===== config.mk =====
export PLATFORM = asap7
export DESIGN_NAME = alu_share_ctrl
export DESIGN_NICKNAME = d
export VERILOG_FILES = /design/src/rtl/alu_pkg.sv /design/src/rtl/alu_share_ctrl_rr_arbiter.sv /design/src/rtl/alu_share_ctrl.sv
export SDC_FILE = /design/constraint.sdc
export NUM_CORES = 1
export LEC_CHECK = 0
export BUFFER_PORTS_ARGS = -buffer_cell BUFx4_ASAP7_75t_R
export CAP_MARGIN = 20
export CORE_UTILIZATION = 48
export CORNER = BC
export CTS_BUF_LIST = BUFx4_ASAP7_75t_R
export CTS_CLUSTER_SIZE = 12
export DETAILED_ROUTE_END_ITERATION = 12
export PLACE_DENSITY = 0.92
export SETUP_SLACK_MARGIN = 15.0
export SLEW_MARGIN = 5
export SYNTH_ARGS = -nofsm -noshare
export SYNTH_HDL_FRONTEND = slang
export SYNTH_SLANG_ARGS = --single-unit
export TNS_END_PERCENT = 1

===== constraint.sdc =====
# times in ps, capacitances in fF
create_clock -name clock -period 280 [get_ports clock]
set_clock_uncertainty 5 [all_clocks]
set_input_delay 0 -clock clock [delete_from_list [all_inputs] [get_ports clock]]
set_output_delay 0 -clock clock [all_outputs]
set_load 3 [all_outputs]

===== src/rtl/alu_pkg.sv =====
// alu_pkg: opcode encodings and controller state encoding shared by the
// ALU sharing controller, its arbiter and anything that decodes alu_op.
//   OP_*     : 3-bit ALU opcodes (OP_ILL is reserved and never executed)
//   state_t  : controller FSM states
package alu_pkg;

    localparam logic [2:0] OP_AND = 3'b000;
    localparam logic [2:0] OP_OR  = 3'b001;
    localparam logic [2:0] OP_ADD = 3'b010;
    localparam logic [2:0] OP_ILL = 3'b011;
    localparam logic [2:0] OP_NOR = 3'b100;
    localparam logic [2:0] OP_XOR = 3'b101;
    localparam logic [2:0] OP_SUB = 3'b110;
    localparam logic [2:0] OP_MUL = 3'b111;

    typedef enum logic [1:0] {
        ST_IDLE = 2'd0,
        ST_EXEC = 2'd1,
        ST_MUL  = 2'd2,
        ST_RESP = 2'd3
    } state_t;

endpackage


===== src/rtl/alu_share_ctrl_rr_arbiter.sv =====
// rr_arbiter: round-robin grant over NUM_REQ requesters.
//   req        in  NUM_REQ  request vector
//   ptr        in  ID_W     highest-priority index this cycle
//   en         in  1        arbitration enable; no grant while low
//   grant      out NUM_REQ  one-hot grant (all zero when nothing granted)
//   grant_idx  out ID_W     encoded index of the granted requester
//   grant_vld  out 1        a grant is being issued
// Purely combinational; the caller owns and advances the pointer.
module rr_arbiter import alu_pkg::*; #(
    parameter int NUM_REQ = 2,
    parameter int ID_W    = (NUM_REQ > 1) ? $clog2(NUM_REQ) : 1
) (
    input  logic [NUM_REQ-1:0] req,
    input  logic [ID_W-1:0]    ptr,
    input  logic               en,
    output logic [NUM_REQ-1:0] grant,
    output logic [ID_W-1:0]    grant_idx,
    output logic               grant_vld
);

    int idx;

    // Scan from ptr upward with wrap; the first set request wins.
    always_comb begin
        grant     = '0;
        grant_idx = '0;
        grant_vld = 1'b0;
        idx       = 0;
        for (int k = 0; k < NUM_REQ; k++) begin
            idx = int'(ptr) + k;
            if (idx >= NUM_REQ) begin
                idx = idx - NUM_REQ;
            end
            if (en && !grant_vld && req[idx]) begin
                grant_vld  = 1'b1;
                grant[idx] = 1'b1;
                grant_idx  = ID_W'(idx);
            end
        end
    end

endmodule


===== src/rtl/alu_share_ctrl.sv =====
// alu_share_ctrl: shares one combinational 32-bit ALU between NUM_REQ
// requesters, one operation in flight at a time.
//   clock, reset            rising-edge clock, synchronous active-high reset
//   req_valid/req_ready     per-requester request handshake (ready one-hot)
//   req_a/req_b/req_op/req_unsig  packed per-requester operands
//   alu_a/alu_b/alu_op/alu_unsig  registered operands to the shared ALU
//   alu_out/alu_overflow    ALU result, passed through unmodified
//   resp_valid/resp_ready   single-entry response handshake
//   resp_id/resp_data/resp_overflow/resp_error  captured response
//   busy                    high in every state except IDLE
//   dbg_state               current FSM state
// Handshakes: a transfer happens on a rising edge where valid and ready are
// both high. Requesters may drop valid before ready; the response side holds
// resp_valid and all resp_* stable until resp_ready is seen.
// Multiply holds the ALU operands for MUL_CYCLES cycles so the multiplier
// path can be constrained as a multicycle path.
module alu_share_ctrl import alu_pkg::*; #(
    parameter int NUM_REQ    = 2,
    parameter int MUL_CYCLES = 4,
    parameter int ID_W       = (NUM_REQ > 1) ? $clog2(NUM_REQ) : 1
) (
    input  logic                  clock,
    input  logic                  reset,
    input  logic [NUM_REQ-1:0]    req_valid,
    output logic [NUM_REQ-1:0]    req_ready,
    input  logic [NUM_REQ*32-1:0] req_a,
    input  logic [NUM_REQ*32-1:0] req_b,
    input  logic [NUM_REQ*3-1:0]  req_op,
    input  logic [NUM_REQ-1:0]    req_unsig,
    output logic [31:0]           alu_a,
    output logic [31:0]           alu_b,
    output logic [2:0]            alu_op,
    output logic                  alu_unsig,
    input  logic [31:0]           alu_out,
    input  logic                  alu_overflow,
    output logic                  resp_valid,
    input  logic                  resp_ready,
    output logic [ID_W-1:0]       resp_id,
    output logic [31:0]           resp_data,
    output logic                  resp_overflow,
    output logic                  resp_error,
    output logic                  busy,
    output logic [1:0]            dbg_state
);

    // Counter only needs to hold MUL_CYCLES-1.
    localparam int CNT_W = (MUL_CYCLES > 1) ? $clog2(MUL_CYCLES) : 1;

    state_t             state, state_nxt;
    logic [CNT_W-1:0]   mul_cnt, mul_cnt_nxt;
    logic [ID_W-1:0]    ptr;
    logic [ID_W-1:0]    op_id;
    logic [NUM_REQ-1:0] grant;
    logic [ID_W-1:0]    grant_idx;
    logic               grant_vld;
    logic [2:0]         sel_op;
    logic               capture;

    rr_arbiter #(
        .NUM_REQ (NUM_REQ),
        .ID_W    (ID_W)
    ) u_arb (
        .req       (req_valid),
        .ptr       (ptr),
        .en        (state == ST_IDLE),
        .grant     (grant),
        .grant_idx (grant_idx),
        .grant_vld (grant_vld)
    );

    assign req_ready  = grant;
    assign sel_op     = req_op[3*grant_idx +: 3];
    assign resp_valid = (state == ST_RESP);
    assign busy       = (state != ST_IDLE);
    assign dbg_state  = state;

    always_comb begin
        state_nxt   = state;
        mul_cnt_nxt = mul_cnt;
        capture     = 1'b0;
        case (state)
            ST_IDLE: begin
                if (grant_vld) begin
                    if (sel_op == OP_MUL) begin
                        state_nxt   = ST_MUL;
                        mul_cnt_nxt = CNT_W'(MUL_CYCLES - 1);
                    end else begin
                        state_nxt = ST_EXEC;
                    end
                end
            end
            ST_EXEC: begin
                capture   = 1'b1;
                state_nxt = ST_RESP;
            end
            ST_MUL: begin
                // Capture in the last of the MUL_CYCLES held cycles.
                if (mul_cnt == '0) begin
                    capture   = 1'b1;
                    state_nxt = ST_RESP;
                end else begin
                    mul_cnt_nxt = mul_cnt - 1'b1;
                end
            end
            ST_RESP: begin
                if (resp_ready) begin
                    state_nxt = ST_IDLE;
                end
            end
            default: state_nxt = ST_IDLE;
        endcase
    end

    always_ff @(posedge clock) begin
        if (reset) begin
            state         <= ST_IDLE;
            mul_cnt       <= '0;
            ptr           <= '0;
            op_id         <= '0;
            alu_a         <= '0;
            alu_b         <= '0;
            alu_op        <= '0;
            alu_unsig     <= 1'b0;
            resp_id       <= '0;
            resp_data     <= '0;
            resp_overflow <= 1'b0;
            resp_error    <= 1'b0;
        end else begin
            state   <= state_nxt;
            mul_cnt <= mul_cnt_nxt;
            if (grant_vld) begin
                alu_a     <= req_a[32*grant_idx +: 32];
                alu_b     <= req_b[32*grant_idx +: 32];
                alu_op    <= sel_op;
                alu_unsig <= req_unsig[grant_idx];
                op_id     <= grant_idx;
                ptr       <= (grant_idx == ID_W'(NUM_REQ - 1)) ? '0 : grant_idx + 1'b1;
            end
            if (capture) begin
                resp_id <= op_id;
                // The reserved opcode is reported as an error; whatever the
                // ALU drives for it is discarded.
                if (alu_op == OP_ILL) begin
                    resp_data     <= '0;
                    resp_overflow <= 1'b0;
                    resp_error    <= 1'b1;
                end else begin
                    resp_data     <= alu_out;
                    resp_overflow <= alu_overflow;
                    resp_error    <= 1'b0;
                end
            end
        end
    end

endmodule


==> results of run 1 <==
[layout make-up]
| type | count | area [um2] |
|---|---|---|
| Clock inverter | 4 | 0.321 |
| Fill cell | 482 | 23.5 |
| Clock buffer | 10 | 1.02 |
| Inverter | 112 | 5.07 |
| Multi-Input combinational cell | 327 | 37.0 |
| Timing Repair Buffer | 706 | 60.0 |
| Sequential cell | 109 | 31.8 |
| Timing Repair inverter | 2 | 0.175 |
| Tap cell | 94 | 2.74 |
[registers in the layout, summed over array words and instances, names as in the netlist]
signal,cells
resp_error,1
alu_b,32
resp_overflow,1
op_id,1
alu_unsig,1
mul_cnt,2
resp_id,1
ptr,1
alu_a,32
resp_data,32
alu_op,3
dbg_state,2
[layer usage]
layer  track usage [%]  vias up  routed length, um
M2                25.9     4813                912
M6                   0        6                  1
M4                7.00      292                556
M1                   -     3425                  -
M7                   0        -                  6
M3                29.3     1154               1770
M5                6.15        6                307
[report_power, final]
group,internal [mW],switching [mW]
Clock,0.0945,0.211
Combinational,1.01,0.933
Sequential,0.895,0.0942
Total,2.00,1.24
[final timing paths]
path / start / to / cells past startpoint
hold / removal: req_b[8] / alu_b[8] / 6
hold reg to reg: op_id / resp_id / 2
setup / recovery: dbg_state[0] / req_ready[1] / 6
setup reg to reg: dbg_state[0] / alu_b[5] / 8
[worst min-delay path, stage by stage]
cell and delay, ps:
BUFx2 11, BUFx4 18, OAI22x1 9, BUFx2 14
AOI21x1 6, BUFx2 13
[stage by stage]
stage	area, um2	utilization (%)	power [mW]
after global placement	107	65.9	2.53
after global routing	138	85.5	3.29
after detailed placement	107	65.9	2.54
after floorplan	78.4	-	2.11
final	138	85.5	3.24
after CTS	122	75.4	2.98
[kinds of logic after synthesis]
kind of cell,synth area share [%]
AOI/OAI and AO/OA,35.4
buffers and inverters,12.2
DFF,40.6
and+or+nand+nor,11.8
[what timing repair did]
action | CTS | global route
endpoints found under the hold margin | 104 | 93
gates cloned | 0 | 2
endpoints found under the setup margin | 1 | 5
setup buffers | 0 | 1
resized for setup | 4 | 0
pin swaps | 0 | 1
hold buffers | 192 | 220
[layout by cell type (no fill, tap or decap), types with 3 or more instances in the layout]
cell      synthesis  final
AO222x2          27     27
OAI21x1           3      3
BUFx4             0    292
NAND2x1           6      6
AND3x1           38     38
DFFHQNx1        109    108
OA211x2          39     39
AND2x2           17     17
BUFx2            36    412
AND4x1            6      6
INVx1           108    107
OR3x1             6      6
AO21x1           45     45
BUFx3            13      9
INVx2             2      5
AND2x4           14     14
AOI21x1          36     36
BUFx6f            3      3
OA21x2           43     43
OAI22x1          36     36
NOR2x1            4      4
==> flow_summary.json, run 1 <==
{
  "ys_ff_latch": 109,
  "syn_avg_cell_area_um2": 0.130,
  "hold_path_class": "primary input to flop",
  "h-tree-depth": 3,
  "fin_crit_ps": 261,
  "status": "finished, violations left",
  "dpl.hpwl_um": 1520,
  "path_class": "flop to primary output",
  "worst-path-max-fanout": 15,
  "cts-buffers-inserted": 9,
  "cts.sinks": 109,
  "drtIter0Drc": 300,
  "async_flop_share_pct": 0,
  "cts_buffer_depth": 2,
  "antenna_cells": 0,
  "synthTopCellsByCount": "DFFHQNx1 (109), INVx1 (108), AO21x1 (45)",
  "yosysWarningCount": 1,
  "initial_utilization_pct": 48.5,
  "grt_pass1_wl_um": 3820,
  "slowest_stage": "DFFHQNx2",
  "path_cells": "AND2x4 -> INVx3 -> OR3x2 -> INVx8 -> BUFx6f -> BUFx4",
  "die_h_um": 14.8,
  "ant_nets": 0,
  "grt_start_max_net_pins": 61,
  "dp.cells": 935,
  "core-area_um2": 162,
  "via_per_inst": 7.11,
  "fin_crit_sh_pct": 93.4,
  "required_ps": 275,
  "ioPinCount": 283,
  "setup_viol": 0,
  "avgRoutedWirePerCell_um": 2.60,
  "grt_overflow": 0,
  "holdWs_ps": -0.333,
  "regToRegSetupSlack_ps": 20,
  "areaGrowthSynthToFinish_pct": 76.3,
  "dieArea_um2": 218,
  "violations": "negative hold slack",
  "critPathCaptureType": "primary output",
  "yosys.area.top_type": "DFFHQNx1",
  "syn_inst": 603,
  "drc_errors": 0,
  "synth_top_area_share_pct": 40.6,
  "critPathMaxStageDelay_ps": 54,
  "yosysUniqueCellTypes": 29,
  "fin_nets": 1441,
  "setup_ws_ps": 18.5,
  "clkSlewWorstSetupHoldPaths_ps": 24,
  "path_buf_inv": 4,
  "grt_setup_unrepaired": "no",
  "port-buffer-count": 282,
  "fin_cells": 1364,
  "grt_pass1_vias": 7665,
  "dp_slack_ps": 45.9,
  "finalMaxSlewViolations": 0,
  "wirelength_um": 3550,
  "powerDensity_mw_per_mm2": 23400,
  "tns_ps": 0,
  "clk-insertion-delay-late_ps": 54,
  "rows": 47,
  "synth.most_common_cell": "DFFHQNx1",
  "maxCapViolCount": 0,
  "p_leak_nw": 86.8,
  "cp_top_family": "simple AND/OR/NAND/NOR gates",
  "cts_root_buf": "BUFx4",
  "syn_nets": 777,
  "chipWidth_um": 14.8,
  "drive_gt1_share_pct": 68.6,
  "synthTopCellsByArea": "DFFHQNx1 (41%), OAI22x1 (6.7%), AO222x2 (6.0%)",
  "seq_area_frac_synth_pct": 40.6,
  "start_kind": "flop",
  "synth-main-ff-cell": "DFFHQNx1",
  "gr-usage-all-layers_pct": 14.0,
  "max_slew_margin_pct": 55.9,
  "firstDrtPassIters": 4,
  "tightestPinTransition_ps": 141,
  "cp.arrival_ps": 256,
  "fmax_mhz": 3820,
  "peakVddDrop_uv": 7770,
  "tritoncts": "done",
  "finalHoldViolCount": 1,
  "gp_congestion": 0.573,
  "vias": 9696,
  "synth_area_um2": 78.4
}
No activity file was read; power rests on OpenSTA's default activity.
==> run 2: changes to the inputs <==
GPL_ROUTABILITY_DRIVEN = 0   (was not set)
SYNTH_HIERARCHICAL = 1   (was not set)
SYNTH_MINIMUM_KEEP_SIZE = 0   (was not set)
==> run 2 against run 1 <==
Effect of this change: the run ends with negative hold slack, negative setup slack unresolved; combinational power increased by 20%; design area increased by 4.3%; via count decreased by 1.5%; fmax decreased by 15%; non-clock buffer count increased by 37; first-iteration DRC count decreased by 35%; synthesized cell count increased by 8.0%; worst setup slack got worse by 46 ps; hold slack got worse by 23 ps; routed wire length decreased by 2.6%; utilization increased by 2.2 points; critical path type is now flop to flop; largest cell class unchanged; largest power group unchanged; highest routed layer is now M5.
==> flow_summary.json, run 2 <==
{
  "drc_errors": 0,
  "wirelength_um": 3460,
  "critPathCaptureType": "flop",
  "synthTopCellsByCount": "INVx1 (181), DFFHQNx1 (109), NAND2x1 (73), OA211x2 (73), AOI211x1 (71)",
  "yosys.area.top_type": "DFFHQNx1",
  "fin_cells": 1449,
  "grt_pass1_wl_um": 3940,
  "syn_nets": 825,
  "clk-insertion-delay-late_ps": 50,
  "p_leak_nw": 86.5,
  "cp.arrival_ps": 353,
  "hold_path_class": "primary input to flop",
  "r2r_start": "dbg_state[0]",
  "power_mw": 3.81,
  "max_slew_margin_pct": 43.6,
  "cts_buffer_depth": 2,
  "yosysWarningCount": 33,
  "fin_util_pct": 87.7,
  "die_h_um": 15.0,
  "setup_viol": 27,
  "synthTopCellsByArea": "DFFHQNx1 (39%), AOI211x1 (15%), OA211x2 (11%)",
  "cts-buffers-inserted": 9,
  "regToRegSetupSlack_ps": -28,
  "synth_area_um2": 81.0,
  "h-tree-depth": 3,
  "most-common-layout-cells": "BUFx2 (447), BUFx4 (292), INVx1 (180)",
  "holdWs_ps": -23.1,
  "syn_avg_cell_area_um2": 0.124,
  "firstDrtPassIters": 4,
  "finalHoldViolCount": 15,
  "cts.sinks": 109,
  "dp.cells": 984,
  "setup_ws_ps": -27.8,
  "chipWidth_um": 15.0,
  "fin_crit_ps": 308,
  "vias": 9548,
  "async_flop_share_pct": 0,
  "final_area_um2": 144,
  "hold_start": "req_a[30]",
  "violations": "negative hold slack, negative setup slack",
  "gr-usage-all-layers_pct": 13.7,
  "dieArea_um2": 225,
  "antenna_cells": 0,
  "fmax_mhz": 3250,
  "via_per_inst": 6.59,
  "port-buffer-count": 282,
  "path_class": "flop to flop",
  "tightestPinTransition_ps": 180,
  "grt_start_max_net_pins": 98,
  "grt_overflow": 0,
  "placed_area_um2": 110,
  "drive_gt1_share_pct": 67.2,
  "status": "finished, violations left",
  "synth.most_common_cell": "INVx1",
  "finalMaxSlewViolations": 0,
  "final_common_cell": "BUFx2",
  "ant_nets": 0,
  "required_ps": 326,
  "reg2reg_depth": 10,
  "ys_ff_latch": 109,
  "peakVddDrop_uv": 10100,
  "nFillCells": 474,
  "seq_area_frac_synth_pct": 39.2,
  "rows": 47,
  "synth_top_area_share_pct": 39.2,
  "initial_utilization_pct": 49.3,
  "ioPinCount": 283,
  "clkSlewWorstSetupHoldPaths_ps": 25,
  "whs_endpoint": "alu_a[30]",
  "grt_setup_unrepaired": "yes",
  "powerDensity_mw_per_mm2": 26400,
  "dp_slack_ps": 45.8,
  "avgRoutedWirePerCell_um": 2.39,
  "tritoncts": "done",
  "worst-path-max-fanout": 97,
  "cts_root_buf": "BUFx4",
  "fin_nets": 1525,
  "r2r-end": "alu_a[2]",
  "syn_inst": 651,
  "grt_pass1_vias": 7791,
  "maxCapViolCount": 0,
  "yosysUniqueCellTypes": 25,
  "reg_top3": "alu_a x32, alu_b x32, resp_data x32",
  "tns_ps": -401,
  "min_path_cells": 4,
  "drtIter0Drc": 194,
  "areaGrowthSynthToFinish_pct": 78.0,
  "synth-main-ff-cell": "DFFHQNx1",
  "fin_crit_sh_pct": 110,
  "start_kind": "flop",
  "core-area_um2": 164,
  "dpl.hpwl_um": 1490
}
-- run 2: layout make-up --
| class | instances | area (um2) | area share (%) |
|---|---|---|---|
| multi-input combinational | 305 | 37.0 | 25.6 |
| clock buffer | 10 | 1.02 | 0.708 |
| inverter | 183 | 8.11 | 5.62 |
| sequential | 109 | 31.8 | 22.0 |
| tap | 94 | 2.74 | 1.90 |
| timing repair buffer | 743 | 63.2 | 43.8 |
| clock inverter | 5 | 0.350 | 0.243 |
-- run 2: worst max path at each step --
stage | endpoint | cells past startpoint | start | slack, ps
3_5_place_dp | alu_b[5] | 7 | dbg_state[0] | 46
4_1_cts | alu_a[2] | 10 | dbg_state[0] | 17
3_3_place_gp | alu_b[7] | 7 | dbg_state[0] | 50
6_report | alu_a[2] | 10 | dbg_state[0] | -28
5_1_grt | alu_a[2] | 10 | dbg_state[0] | -14
2_1_floorplan | mul_cnt[1] | 8 | dbg_state[1] | 21
-- run 2: cells by family after synthesis --
family	Yosys count	synth area share, %
buffers and inverters	237	15.3
AND/OR/NAND/NOR	117	12.8
AO/OA/AOI/OAI	188	32.7
flip-flops	109	39.2
-- run 2: critical path: stages, from the launching register on --
cell and delay (ps):
DFFHQNx1 42, NAND2x1 21, INVx1 18, OA211x2 38, BUFx24 26, NAND2x2 25, BUFx2 17, OA211x2 19
BUFx2 15, AOI211x1 6, BUFx2 17
-- run 2: timing repair --
item / CTS / global route
setup endpoints to repair: 0 / 39
resized for setup: 0 / 2
setup buffers: 0 / 2
hold buffers: 203 / 244
hold endpoints to repair: 107 / 87
-- run 2: layer usage --
layer  GRT usage (%)  wire length [um]
M7                 0                 0
M6                 0                 0
M5              6.69               222
M4              8.77               556
M3              26.0              1710
M2              26.2               963
-- run 2: where the power goes --
| part | internal, mW | switching [mW] |
|---|---|---|
| Clock | 0.0947 | 0.203 |
| Combinational | 1.20 | 1.14 |
| Sequential | 1.01 | 0.163 |
| Total | 2.31 | 1.50 |
==> run 3: changes to the inputs <==
CORE_MARGIN = 0.75   (was not set)
CORE_UTILIZATION = 35   (was 48)
PLACE_DENSITY = 0.74   (was 0.92)
clock period = 340 ps   (was 280 ps; I/O delays follow)
==> run 3 against run 2 <==
Effect of this change: the flow finishes with violations (negative hold slack); fmax is 4.2% lower; sequential share of layout area shrank 0.055 points; largest cell class unchanged; via count decreased by 6.8%; sequential power shrank 19%; critical endpoint is now alu_b[16].
==> flow_summary.json, run 3 (synthesis results as in run 2) <==
{
  "peakVddDrop_uv": 6720,
  "maxCapViolCount": 0,
  "slowest_stage": "OA211x2",
  "fin_crit_sh_pct": 94.5,
  "multi_input_area_um2": 36.9,
  "setup_ws_ps": 18.6,
  "drt-m2-wl_um": 894,
  "reg2reg_depth": 8,
  "gr-usage-all-layers_pct": 9.50,
  "critPathCaptureType": "flop",
  "fmax_mhz": 3110,
  "dp.cells": 1000,
  "grt_pass1_vias": 7344,
  "tns_ps": 0,
  "antenna_cells": 0,
  "clk-insertion-delay-late_ps": 50,
  "ioPinCount": 283,
  "path_class": "flop to flop",
  "grt_setup_unrepaired": "yes",
  "clkSlewWorstSetupHoldPaths_ps": 25,
  "via_per_inst": 6.06,
  "grt_overflow": 0,
  "final_area_um2": 145,
  "port-buffer-count": 282,
  "cellInternalPower_mw": 1.94,
  "tightestPinTransition_ps": 165,
  "switchingPower_mw": 1.20,
  "dpl.hpwl_um": 1420,
  "dieArea_um2": 279,
  "violations": "negative hold slack",
  "crit_end": "alu_b[16]",
  "h-tree-depth": 3,
  "grt_pass1_wl_um": 3490,
  "status": "finished, violations left",
  "tritoncts": "done",
  "pwr-share-clk_pct": 8.5,
  "ant_nets": 0,
  "cts_root_buf": "BUFx4",
  "p_seq_share_pct": 30.4,
  "most-common-layout-cells": "BUFx2 (451), BUFx4 (292), INVx1 (180)",
  "r2r-end": "alu_b[16]",
  "drc_errors": 0,
  "cp.arrival_ps": 359,
  "cts_resized": 0,
  "drtIter0Drc": 167,
  "switching_share_pct": 38.1,
  "core-area_um2": 229,
  "cts.sinks": 109,
  "fin_crit_ps": 321,
  "wl_m4_um": 357,
  "placed_area_um2": 110,
  "avgRoutedWirePerCell_um": 1.85,
  "r2r_start": "dbg_state[0]",
  "dp_slack_ps": 84.8,
  "die_h_um": 16.7,
  "nFillCells": 1000,
  "routed.top_layer": "M5",
  "crit_path_frequent_cell": "BUFx2",
  "firstDrtPassIters": 4,
  "start_kind": "flop",
  "dr_wl_m3_um": 1350,
  "required_ps": 378,
  "powerDensity_mw_per_mm2": 21700,
  "initial_utilization_pct": 35.3,
  "power_mw": 3.14,
  "final_common_cell": "BUFx2",
  "register_area_um2": 31.8,
  "cts_buffer_depth": 2,
  "areaGrowthSynthToFinish_pct": 78.4,
  "fin_nets": 1524,
  "grt_start_max_net_pins": 75,
  "critPathMaxStageDelay_ps": 65,
  "reg_top3": "alu_a x32, alu_b x32, resp_data x32",
  "p_comb_share_pct": 61.2,
  "worst-path-max-fanout": 74,
  "startpoint": "dbg_state[0]",
  "holdWs_ps": -13.7,
  "setup_viol": 0,
  "fin_cells": 1467,
  "finalHoldViolCount": 38,
  "max_slew_margin_pct": 48.5,
  "hold_path_class": "primary input to flop",
  "wirelength_um": 2710,
  "path_cells": "NAND2x1 -> INVx1 -> OA21x2 -> BUFx3 -> OA211x2 -> BUFx2 -> AOI211x1 -> BUFx2",
  "fin_util_pct": 63.0,
  "vias": 8897,
  "p_leak_nw": 86.2,
  "cts-buffers-inserted": 9,
  "drive_gt1_share_pct": 67.0,
  "rows": 56,
  "finalMaxSlewViolations": 0,
  "regToRegSetupSlack_ps": 19,
  "chipWidth_um": 16.7
}
==> run 3: worst max-delay path: cells and delay by family, from the launching register on <==
| family | cells | cell delay (ps) |
|---|---|---|
| compound gates | 3 | 93 |
| buf+inv | 4 | 86 |
| flops | 1 | 59 |
| simple gates | 1 | 29 |
==> run 3: area by class of cell <==
class / instances / area share [%]
timing repair buffer: 742 / 43.3
multi-input combinational: 305 / 25.5
sequential: 109 / 22.0
inverter: 183 / 5.61
tap: 112 / 2.26
clock buffer: 10 / 0.706
clock inverter: 6 / 0.676
==> run 3: worst min-delay path by stage <==
| stage | endpoint | cells after the start | slack, ps | from |
|---|---|---|---|---|
| final | alu_a[8] | 5 | -14 | req_a[8] |
| after global routing | alu_a[8] | 5 | -17 | req_a[8] |
| after CTS | resp_data[19] | 3 | -27 | alu_out[19] |
| after detailed placement | resp_data[2] | 3 | 28 | alu_out[2] |
| after global placement | resp_data[3] | 3 | 28 | alu_out[3] |
| after floorplan | req_ready[0] | 1 | 8 | req_valid[0] |
==> run 3: power by group through the flow <==
stage / registers, mW / clock network (mW) / logic, mW
floorplan: 0.956 / 0 / 1.09
global placement: 0.969 / 0 / 1.52
detailed placement: 0.967 / 0 / 1.52
CTS: 0.948 / 0.267 / 1.72
global route: 0.965 / 0.282 / 2.00
finish: 0.954 / 0.265 / 1.92
==> run 3: layer usage <==
metal | vias to the layer above | global-route usage (%)
M4 | 146 | 5.01
M6 | 0 | 0
M1 | 3530 | -
M5 | 0 | 3.39
M2 | 4561 | 20.7
M7 | - | 0
M3 | 660 | 17.7
==> run 3: repair_timing <==
action / CTS / global route
setup buffers: 0 / 0
setup endpoints to repair: 0 / 6
hold buffers: 206 / 245
hold endpoints to repair: 104 / 95
